`src/rtl/cntry_vehicle_detector.sv`:
```
// Country-road loop conditioner: sync, debounce, vehicle queue count,
// GREEN-driven drain and stuck-loop fail-safe request.
module cntry_vehicle_detector #(
  parameter int DEB_CYC   = 4,
  parameter int DRAIN_CYC = 8,
  parameter int STUCK_CYC = 1024,
  parameter int CW        = 4
) (
  input  logic          clk,
  input  logic          clear,
  input  logic          loop_raw,
  input  logic [1:0]    cntry,
  output logic          traffic,
  output logic [CW-1:0] veh_count,
  output logic          sat,
  output logic          stuck
);

  localparam int DW = $clog2(DEB_CYC + 1);
  localparam int TW = $clog2(DRAIN_CYC + 1);
  localparam int SW = $clog2(STUCK_CYC + 1);

  localparam logic [DW-1:0] DEB_LAST = DW'(DEB_CYC - 1);
  localparam logic [TW-1:0] TMR_LAST = TW'(DRAIN_CYC - 1);
  localparam logic [SW-1:0] STK_MAX  = SW'(STUCK_CYC);

  typedef enum logic [1:0] {
    ABSENT,
    ARRIVING,
    PRESENT,
    LEAVING
  } st_e;

  logic          sync1_q, s_q;
  st_e           state_q, state_d;
  logic [DW-1:0] deb_q, deb_d, deb_inc;
  logic          deb_hit;
  logic          p, arrive, leave;
  logic [TW-1:0] tmr_q, tmr_d;
  logic [CW-1:0] veh_q, veh_d;
  logic          sat_q, sat_d;
  logic [SW-1:0] stk_q, stk_d;
  logic          stuck_q, stuck_d;
  logic          busy, tick, full;

  // Two-flop synchronizer for the asynchronous loop input
  always_ff @(posedge clk or posedge clear) begin
    if (clear) begin
      sync1_q <= 1'b0;
      s_q     <= 1'b0;
    end else begin
      sync1_q <= loop_raw;
      s_q     <= sync1_q;
    end
  end

  // Debounce state and run-length counter registers
  always_ff @(posedge clk or posedge clear) begin
    if (clear) begin
      state_q <= ABSENT;
      deb_q   <= '0;
    end else begin
      state_q <= state_d;
      deb_q   <= deb_d;
    end
  end

  // The current sample completes the run when deb_q already holds DEB_CYC-1
  assign deb_hit = (deb_q == DEB_LAST);
  assign deb_inc = deb_hit ? '0 : deb_q + DW'(1);

  // Debounce next state: a level change needs DEB_CYC agreeing samples
  always_comb begin
    state_d = state_q;
    deb_d   = deb_q;
    unique case (state_q)
      ABSENT: begin
        if (s_q) begin
          state_d = deb_hit ? PRESENT : ARRIVING;
          deb_d   = deb_inc;
        end
      end
      ARRIVING: begin
        if (!s_q) begin
          state_d = ABSENT;
          deb_d   = '0;
        end else begin
          if (deb_hit) state_d = PRESENT;
          deb_d = deb_inc;
        end
      end
      PRESENT: begin
        if (!s_q) begin
          state_d = deb_hit ? ABSENT : LEAVING;
          deb_d   = deb_inc;
        end
      end
      LEAVING: begin
        if (s_q) begin
          state_d = PRESENT;
          deb_d   = '0;
        end else begin
          if (deb_hit) state_d = ABSENT;
          deb_d = deb_inc;
        end
      end
      default: begin
        state_d = ABSENT;
        deb_d   = '0;
      end
    endcase
  end

  // Debounce outputs: filtered presence and its edge pulses
  always_comb begin
    p      = (state_q == PRESENT) || (state_q == LEAVING);
    arrive = !p && (state_d == PRESENT);
    leave  = p && (state_d == ABSENT);
  end

  assign busy = (cntry == 2'd2) && (veh_q != '0);
  assign tick = busy && (tmr_q == TMR_LAST);
  assign full = (veh_q == '1);

  // Queue, drain timer and stuck detector next-state
  always_comb begin
    tmr_d = '0;
    veh_d = veh_q;
    sat_d = sat_q;
    stk_d = stk_q;
    if (busy && !tick) tmr_d = tmr_q + TW'(1);
    if (arrive && !tick) begin
      if (full) sat_d = 1'b1;
      else      veh_d = veh_q + CW'(1);
    end else if (tick && !arrive) begin
      veh_d = veh_q - CW'(1);
    end
    if (leave)                     stk_d = '0;
    else if (p && stk_q != STK_MAX) stk_d = stk_q + SW'(1);
    stuck_d = (stk_d == STK_MAX);
  end

  // Queue, drain timer and stuck detector registers
  always_ff @(posedge clk or posedge clear) begin
    if (clear) begin
      tmr_q   <= '0;
      veh_q   <= '0;
      sat_q   <= 1'b0;
      stk_q   <= '0;
      stuck_q <= 1'b0;
    end else begin
      tmr_q   <= tmr_d;
      veh_q   <= veh_d;
      sat_q   <= sat_d;
      stk_q   <= stk_d;
      stuck_q <= stuck_d;
    end
  end

  assign traffic   = (veh_q != '0) || stuck_q;
  assign veh_count = veh_q;
  assign sat       = sat_q;
  assign stuck     = stuck_q;

endmodule

```
`config.mk`:
```
export PLATFORM = asap7
export DESIGN_NAME = cntry_vehicle_detector
export DESIGN_NICKNAME = d
export VERILOG_FILES = /design/src/rtl/cntry_vehicle_detector.sv
export SDC_FILE = /design/constraint.sdc
export NUM_CORES = 1
export LEC_CHECK = 0
export BUFFER_PORTS_ARGS = -buffer_cell BUFx2_ASAP7_75t_R
export CAP_MARGIN = 10
export CORE_MARGIN = 1.5
export CORE_UTILIZATION = 25
export CORNER = TC
export CTS_CLUSTER_DIAMETER = 40
export DETAILED_ROUTE_END_ITERATION = 8
export SETUP_SLACK_MARGIN = 20.0
export SYNTH_ARGS = -nofsm -noshare
export SYNTH_HDL_FRONTEND = slang
export SYNTH_SLANG_ARGS = --single-unit
```
`constraint.sdc`:
```
# times in ps, capacitances in fF
create_clock -name clk -period 368 [get_ports clk]
set_clock_uncertainty 20 [all_clocks]
set_input_delay 73.6 -clock clk [delete_from_list [all_inputs] [get_ports clk]]
set_output_delay 73.6 -clock clk [all_outputs]
set_load 2 [all_outputs]
```
`asap7_excerpts/config.mk`:
```
# Some lines of asap7/config.mk
# A value set with ?= is a default, which the design's own settings replace.
export DONT_USE_CELLS          = *x1p*_ASAP7* *xp*_ASAP7*
export DONT_USE_CELLS          += SDF* ICG*
export IO_PLACER_H             ?= M4
export IO_PLACER_V             ?= M5
export MIN_ROUTING_LAYER       ?= M2
export MIN_CLK_ROUTING_LAYER   ?= M4
export MAX_ROUTING_LAYER       ?= M7
```
`asap7_excerpts/tech.lef`:
```
# Some lines of asap7/lef/asap7_tech_1x_201209.lef
LAYER M1
  TYPE ROUTING ;
  DIRECTION VERTICAL ;
  PITCH 0.036 ;
  WIDTH 0.018 ;
END M1
LAYER M2
  TYPE ROUTING ;
  DIRECTION HORIZONTAL ;
  WIDTH 0.018 ;
  PITCH 0.045 0.036 ;
END M2
LAYER M3
  TYPE ROUTING ;
  DIRECTION VERTICAL ;
  PITCH 0.036 ;
  WIDTH 0.018 ;
END M3
LAYER M4
  TYPE ROUTING ;
  DIRECTION HORIZONTAL ;
  PITCH 0.048 ;
  WIDTH 0.024 ;
END M4
LAYER M5
  TYPE ROUTING ;
  DIRECTION VERTICAL ;
  PITCH 0.048 ;
  WIDTH 0.024 ;
END M5
LAYER M6
  TYPE ROUTING ;
  DIRECTION HORIZONTAL ;
  PITCH 0.064 ;
  WIDTH 0.032 ;
END M6
LAYER M7
  TYPE ROUTING ;
  DIRECTION VERTICAL ;
  PITCH 0.064 ;
  WIDTH 0.032 ;
  TYPE ROUTING ;
  DIRECTION VERTICAL ;
END M7
# Some lines of asap7/lef/asap7sc7p5t_28_R_1x_220121a.lef
SITE asap7sc7p5t
  CLASS CORE ;
  SIZE 0.054 BY 0.270 ;
END asap7sc7p5t
```
`asap7_excerpts/setRC.tcl`:
```
# Some lines of asap7/setRC.tcl
# kohm/um and fF/um, for estimates until the routed wires are extracted.
set_layer_rc -layer M2 -resistance 4.62311E-02 -capacitance 1.84542E-01
set_layer_rc -layer M3 -resistance 3.63251E-02 -capacitance 1.53955E-01
set_layer_rc -layer M4 -resistance 2.03083E-02 -capacitance 1.89434E-01
set_layer_rc -layer M5 -resistance 1.93005E-02 -capacitance 1.71593E-01
set_layer_rc -layer M6 -resistance 1.18619E-02 -capacitance 1.76146E-01
set_layer_rc -layer M7 -resistance 1.25311E-02 -capacitance 1.47030E-01
set_wire_rc -signal -resistance 3.23151E-02 -capacitance 1.73323E-01
set_wire_rc -clock -resistance 5.13971E-02 -capacitance 1.44549E-01
```
`asap7_excerpts/cells.lib`:
```
/* Excerpt of the cell library that the flow read, with its values unchanged. Cells: for some kinds
   of gate, the type with the most instances after synthesis. It also covers part of the worst setup
   path after layout. Delay tables are given for some arcs of that path. Of an arc's conditions,
   only those that set its delay on the path are kept. Units and nominal conditions, the same in
   each file, are given once. Other cells, attributes and tables are omitted. */
/* asap7/lib/NLDM/asap7sc7p5t_INVBUF_RVT_TT_nldm_220122.lib.gz */
library (asap7sc7p5t_INVBUF_RVT_TT_nldm_211120) {
  delay_model : table_lookup;
  capacitive_load_unit (1,ff);
  leakage_power_unit : "1pW";
  time_unit : "1ps";
  voltage_unit : "1V";
  input_threshold_pct_fall : 50;
  input_threshold_pct_rise : 50;
  nom_temperature : 25;
  nom_voltage : 0.7;
  output_threshold_pct_fall : 50;
  output_threshold_pct_rise : 50;
  slew_lower_threshold_pct_fall : 10;
  slew_lower_threshold_pct_rise : 10;
  slew_upper_threshold_pct_fall : 90;
  slew_upper_threshold_pct_rise : 90;
  operating_conditions (PVT_0P7V_25C) {
    process : 1;
    temperature : 25;
    voltage : 0.7;
  }
  cell (INVx1_ASAP7_75t_R) {
    area : 0.04374;
    leakage_power () {
      value : 51.1588;
    }
    pin (Y) {
      direction : output;
      function : "!A";
      max_capacitance : 46.08;
    }
    pin (A) {
      direction : input;
      capacitance : 0.619928;
    }
  }
}
/* asap7/lib/NLDM/asap7sc7p5t_SEQ_RVT_TT_nldm_220123.lib */
library (asap7sc7p5t_SEQ_RVT_TT_nldm_220123) {
  cell (DFFASRHQNx1_ASAP7_75t_R) {
    area : 0.37908;
    leakage_power () {
      value : 288.555;
    }
    pin (QN) {
      direction : output;
      function : "IQN";
      max_capacitance : 46.08;
    }
    pin (CLK) {
      direction : input;
      capacitance : 0.462899;
    }
    pin (D) {
      direction : input;
      capacitance : 0.561679;
    }
    pin (RESETN) {
      direction : input;
      capacitance : 0.73979;
    }
    pin (SETN) {
      direction : input;
      capacitance : 1.07945;
    }
    ff (IQN,IQNN) {
      clear : "!SETN";
      clocked_on : "CLK";
      next_state : "!D";
      preset : "!RESETN";
    }
  }
}
/* asap7/lib/NLDM/asap7sc7p5t_SIMPLE_RVT_TT_nldm_211120.lib.gz */
library (asap7sc7p5t_SIMPLE_RVT_TT_nldm_211120) {
  lu_table_template (delay_template_7x7_x1) {
    variable_1 : input_net_transition;
    variable_2 : total_output_net_capacitance;
  }
  cell (NAND2x1_ASAP7_75t_R) {
    area : 0.08748;
    leakage_power () {
      value : 91.2355;
    }
    pin (Y) {
      direction : output;
      function : "(!A) + (!B)";
      max_capacitance : 46.08;
    }
    pin (A) {
      direction : input;
      capacitance : 0.990183;
    }
    pin (B) {
      direction : input;
      capacitance : 0.990331;
    }
  }
  cell (NAND2x2_ASAP7_75t_R) {
    area : 0.1458;
    pin (Y) {
      direction : output;
      function : "(!A) + (!B)";
      max_capacitance : 92.16;
      timing () {
        related_pin : "B";
        timing_sense : negative_unate;
        timing_type : combinational;
        cell_rise (delay_template_7x7_x1) {
          index_1 ("5, 10, 20, 40, 80, 160, 320");
          index_2 ("1.44, 2.88, 5.76, 11.52, 23.04, 46.08, 92.16");
          values ( \
            "8.55846, 11.6375, 17.5814, 29.141, 52.0179, 97.6616, 188.907", \
            "10.295, 13.3457, 19.2224, 30.8196, 53.7091, 99.3381, 190.594", \
            "13.4508, 16.9193, 22.8014, 34.3481, 57.3793, 103.087, 194.19", \
            "17.9853, 22.6464, 30.0821, 42.0118, 64.8345, 110.384, 201.503", \
            "24.4276, 30.8978, 40.9095, 56.0028, 79.8764, 125.16, 216.191", \
            "33.6499, 42.5444, 56.2274, 77.4247, 108.551, 155.981, 247.081", \
            "47.8284, 59.1631, 78.1231, 107.036, 149.713, 212.42, 307.624" \
          );
        }
      }
    }
    pin (A) {
      direction : input;
      capacitance : 1.92205;
    }
    pin (B) {
      direction : input;
      capacitance : 2.03952;
    }
  }
  cell (XNOR2x2_ASAP7_75t_R) {
    area : 0.16038;
    pin (Y) {
      direction : output;
      function : "(A * B) + (!A * !B)";
      max_capacitance : 92.16;
      timing () {
        related_pin : "B";
        timing_sense : positive_unate;
        timing_type : combinational;
        when : "A";
        cell_rise (delay_template_7x7_x1) {
          index_1 ("5, 10, 20, 40, 80, 160, 320");
          index_2 ("1.44, 2.88, 5.76, 11.52, 23.04, 46.08, 92.16");
          values ( \
            "22.3553, 26.1395, 32.61, 44.4656, 67.4577, 113.131, 204.299", \
            "23.8582, 27.6292, 34.0974, 45.9548, 68.9524, 114.627, 205.796", \
            "27.1661, 30.9165, 37.3785, 49.2335, 72.2339, 117.911, 209.079", \
            "33.0188, 36.8211, 43.2759, 55.1543, 78.1709, 123.862, 215.042", \
            "41.1439, 45.0216, 51.5942, 63.5779, 86.7565, 132.376, 223.508", \
            "52.2915, 56.4018, 63.1445, 75.1174, 98.0915, 144.059, 235.277", \
            "66.4744, 71.0558, 78.2856, 90.4357, 113.369, 159.322, 250.654" \
          );
        }
      }
    }
    pin (A) {
      direction : input;
      capacitance : 0.972655;
    }
    pin (B) {
      direction : input;
      capacitance : 0.940348;
    }
  }
}
```
; Use of the excerpt's cells after synthesis
[synth_cell_usage]
columns = cell_type, n, area_um2
row1 = DFFASRHQNx1, 28, 10.614
row2 = INVx1, 17, 0.744
row3 = NAND2x1, 12, 1.050
row4 = XNOR2x2, 3, 0.481
row5 = NAND2x2, 1, 0.146
row6 = types not in the excerpt (26), 79, 8.427
row7 = all cells, 140, 21.462

; Slew, load and delay along the final worst setup path
; Loads are pin plus wire capacitance. Wire resistance can move a delay away from a plain table lookup.
[layout_launch]
path_kind = register to register
launch_clock_arrival_ps = 51.2
[layout_path_arcs]
columns = cell_type, arc, edge_in_out, input_wire_delay_ps, in_slew_ps, output_load_fF, arc_delay_ps, t_out_ps
row1 = DFFASRHQNx1, CLK->QN, rise->fall, 0.0, 46.0, 1.46, 70.2, 121.4
row2 = OR3x1, C->Y, fall->fall, 0.1, 27.8, 1.86, 37.9, 159.3
row3 = OR5x1, A->Y, fall->fall, 0.2, 20.3, 2.94, 51.7, 211.2
row4 = NAND2x2, B->Y, fall->rise, 0.2, 32.5, 2.63, 19.7, 231.1
row5 = INVx3, A->Y, rise->fall, 0.2, 21.3, 2.50, 10.4, 241.8
row6 = FAx1, CI->CON, fall->rise, 0.1, 11.2, 1.58, 27.4, 269.3
row7 = FAx1, CI->CON, rise->fall, 0.1, 46.7, 1.28, 30.0, 299.3
row8 = INVx1, A->Y, fall->rise, 0.0, 35.3, 0.73, 14.8, 314.2
row9 = AND4x1, A->Y, rise->rise, 0.1, 16.1, 0.61, 28.5, 342.7
row10 = AO21x1, B->Y, rise->rise, 0.0, 13.7, 0.99, 17.7, 360.5
row11 = XNOR2x2, B->Y, rise->rise, 0.1, 13.9, 0.63, 23.0, 383.6
[layout_capture]
arrival_time_ps = 383.7
required_ps = 389.9
path_slack_ps = 6.2

==> results.yml <==
global_route:
  first_global_vias: 1350
  overflow: 0
  grtUsageTotal_pct: 2.91
  grt_max_degree: 29
  grt_pass1_wl_um: 585
cts:
  clk_pin_slew_ps: 46
  htreeDepth: 1
  post_cts_resized: 0
  cts_buffers: 3
  clock_sinks: 28
  cts_setup_buffers: 0
  clk-insertion-delay-late_ps: 51
  tritoncts: "built"
  clock_path_buffers: 2
  cts_root_buffer: "BUFx2"
critical_path:
  cp.arrival_ps: 384
  crit_type: "flop to flop"
  crit_path_top_delay_cell: "DFFASRHQNx1"
  critPathLaunchType: "flop"
  required_ps: 390
  path_cells: "OR3x1 -> OR5x1 -> NAND2x2 -> INVx3 -> FAx1 -> FAx1 -> INVx1 -> AND4x1 -> AO21x1 -> XNOR2x2"
  worst-path-buf-inv: 2
  cpLargestDelayFamily: "simple AND/OR/NAND/NOR gates"
  end_kind: "flop"
  crit_fanout: 3
  cpPeakStageDelay_ps: 70
  path_common_cell: "FAx1"
power:
  swShare_pct: 38.6
  ir_drop_mv: 2.17
  comb_power_share_pct: 47.6
  power.leakage_nw: 17.9
  total_power_w: 0.000344
  seq_power_share_pct: 39.8
  power.switching_w: 0.000133
  power_per_cell_area_mw_per_mm2: 12900
  intPower_w: 0.000211
  pwr-share-clk_pct: 12.6
yosys:
  avgSynthCellArea_sq_um: 0.153
  synth.area.top_cells: "DFFASRHQNx1 (49%), NAND2x1 (4.9%), AND3x1 (4.5%)"
  synth.largest_area_cell: "DFFASRHQNx1"
  ys_seq_area_share_pct: 49.5
  syn_area_sq_um: 21.5
  ys_warn_count: 1
  ys_ff_latch: 28
  synthDistinctLibCells: 31
  netlist_instances: 140
  yosysTopAreaCellShare_pct: 49.5
floorplan:
  coreArea_sq_um: 82.3
  dieArea_sq_um: 150
  rows: 33
  ioPinCount: 12
  initial_utilization_pct: 26.1
  die_w_um: 12.3
  die_y_um: 12.3
finish:
  n_antenna_cell: 0
  stdcell_count: 261
  num-nets-final: 203
  mostFrequentLayoutCells: "DFFASRHQNx1 (28), TIEHIx1 (28), INVx1 (17)"
  layout-drive-gt1-share_pct: 30.3
  fin_area_sq_um: 26.8
  area_growth_pct: 24.9
detailed_routing:
  wl_m4_um: 17
  avgViaCountPerCell: 5.36
  firstDrtPassIters: 2
  wl_m2_um: 140
  routed_wl_um: 337
  wl_m3_um: 162
  wl_per_cell_um: 1.29
  drc_errors: 0
  via_count: 1400
  ant_nets: 0
  dr.first_iter.drc_count: 31
sta:
  rsz0062_at_grt: "yes"
  relSlewSlack_pct: 74.1
  fmax_mhz: 2760
  tns_ps: 0
  worst_pin_slew_ps: 83.0
  period_share_pct: 98.3
  final_hold_viol_count: 0
  fin_crit_ps: 362
  setup_violations: 0
  drv_slew: 0
placement:
  dpl-instance-area_sq_um: 26.3
  numPlacedInstances: 256
  gp_congestion: 0.505
  hpwlAfterDp_um: 262
  port_buffers: 11
run_status:
  outcome: "finished, final reports clean"
run:
  drv_cap: 0
min_path:
  hold_class: "primary input to flop"
## sequential cells by signal (all words and copies together), names as in the netlist
signal / cells
tmr_q: 4
veh_count: 4
s_q: 1
state_q: 2
stk_q: 11
sync1_q: 1
sat: 1
stuck: 1
deb_q: 3
## power groups by stage
| stage | clock network, W | logic (W) | registers (W) |
|---|---|---|---|
| floorplan | 0 | 0.000134 | 0.000138 |
| global placement | 0 | 0.000165 | 0.000140 |
| detailed placement | 0 | 0.000164 | 0.000140 |
| CTS | 0.0000453 | 0.000165 | 0.000137 |
| global route | 0.0000479 | 0.000173 | 0.000140 |
| finish | 0.0000435 | 0.000164 | 0.000137 |
## cell type report
type | instances | area, sq um
inverters | 18 | 0.816
tie cells | 28 | 1.22
clock buffers | 4 | 0.394
well taps | 66 | 1.92
flip-flops and latches | 28 | 10.6
repair buffers | 28 | 2.27
fillers | 393 | 55.5
multi-input cells | 89 | 9.55
## stage by stage
stage,utilization [%],hold slack (ps),setup WS (ps)
6_report,32.6,11.2,6.25
5_1_grt,32.6,6.88,-7.28
3_5_place_dp,32.0,28.7,-0.537
4_1_cts,32.6,8.93,-3.15
3_3_place_gp,32.0,27.2,6.18
2_1_floorplan,-,26.6,-24.6
## kinds of logic after synthesis
group	share of synthesized area, %
AND/OR/NAND/NOR	26.9
AO/OA/AOI/OAI	10.5
adder cells (fa/ha/maj)	1.90
buffers and inverters	5.84
other	0.204
XOR/XNOR	5.23
flip-flops	49.5
## metal layers
layer	GRT usage, %	share of wire, %	vias up
M3	5.78	48	48
M1	-	-	548
M6	0	0	0
M2	6.54	42	792
M7	0	0	-
M5	1.44	5.0	0
M4	0.423	5.0	12
## Yosys cell counts, drive strengths merged
| cell | instances |
|---|---|
| AND2 | 7 |
| AND3 | 12 |
| AND4 | 8 |
| AO21 | 6 |
| AOI21 | 2 |
| AOI211 | 2 |
| BUF | 4 |
| DFFASRHQN | 28 |
| FA | 2 |
| INV | 18 |
| NAND2 | 13 |
| NOR2 | 3 |
| NOR3 | 2 |
| OA21 | 2 |
| OA211 | 1 |
| OAI21 | 7 |
| OR2 | 3 |
| OR3 | 6 |
| OR4 | 3 |
| OR5 | 3 |
| TIEHI | 1 |
| XNOR2 | 3 |
| XOR2 | 4 |
## worst paths after layout
check / to / startpoint / slack [ps] / depth (start not counted)
setup reg to reg: veh_count[3] / tmr_q[2] / 6 / 10
setup / recovery: veh_count[3] / tmr_q[2] / 6 / 10
min in group asynchronous: state_q[0] / clear / 26 / 3
max in group asynchronous: stk_q[10] / clear / 275 / 3
hold reg to reg: s_q / sync1_q / 25 / 1
hold / removal: sync1_q / loop_raw / 11 / 2
## timing repair
action                                  4_1_cts  5_1_grt
gates cloned                                  0        0
hold endpoints to repair                      1        0
hold buffers                                  1        0
pin swaps                                     2        1
endpoints found under the setup margin        1        2
Note: power is estimated with default switching activity, not from simulation.
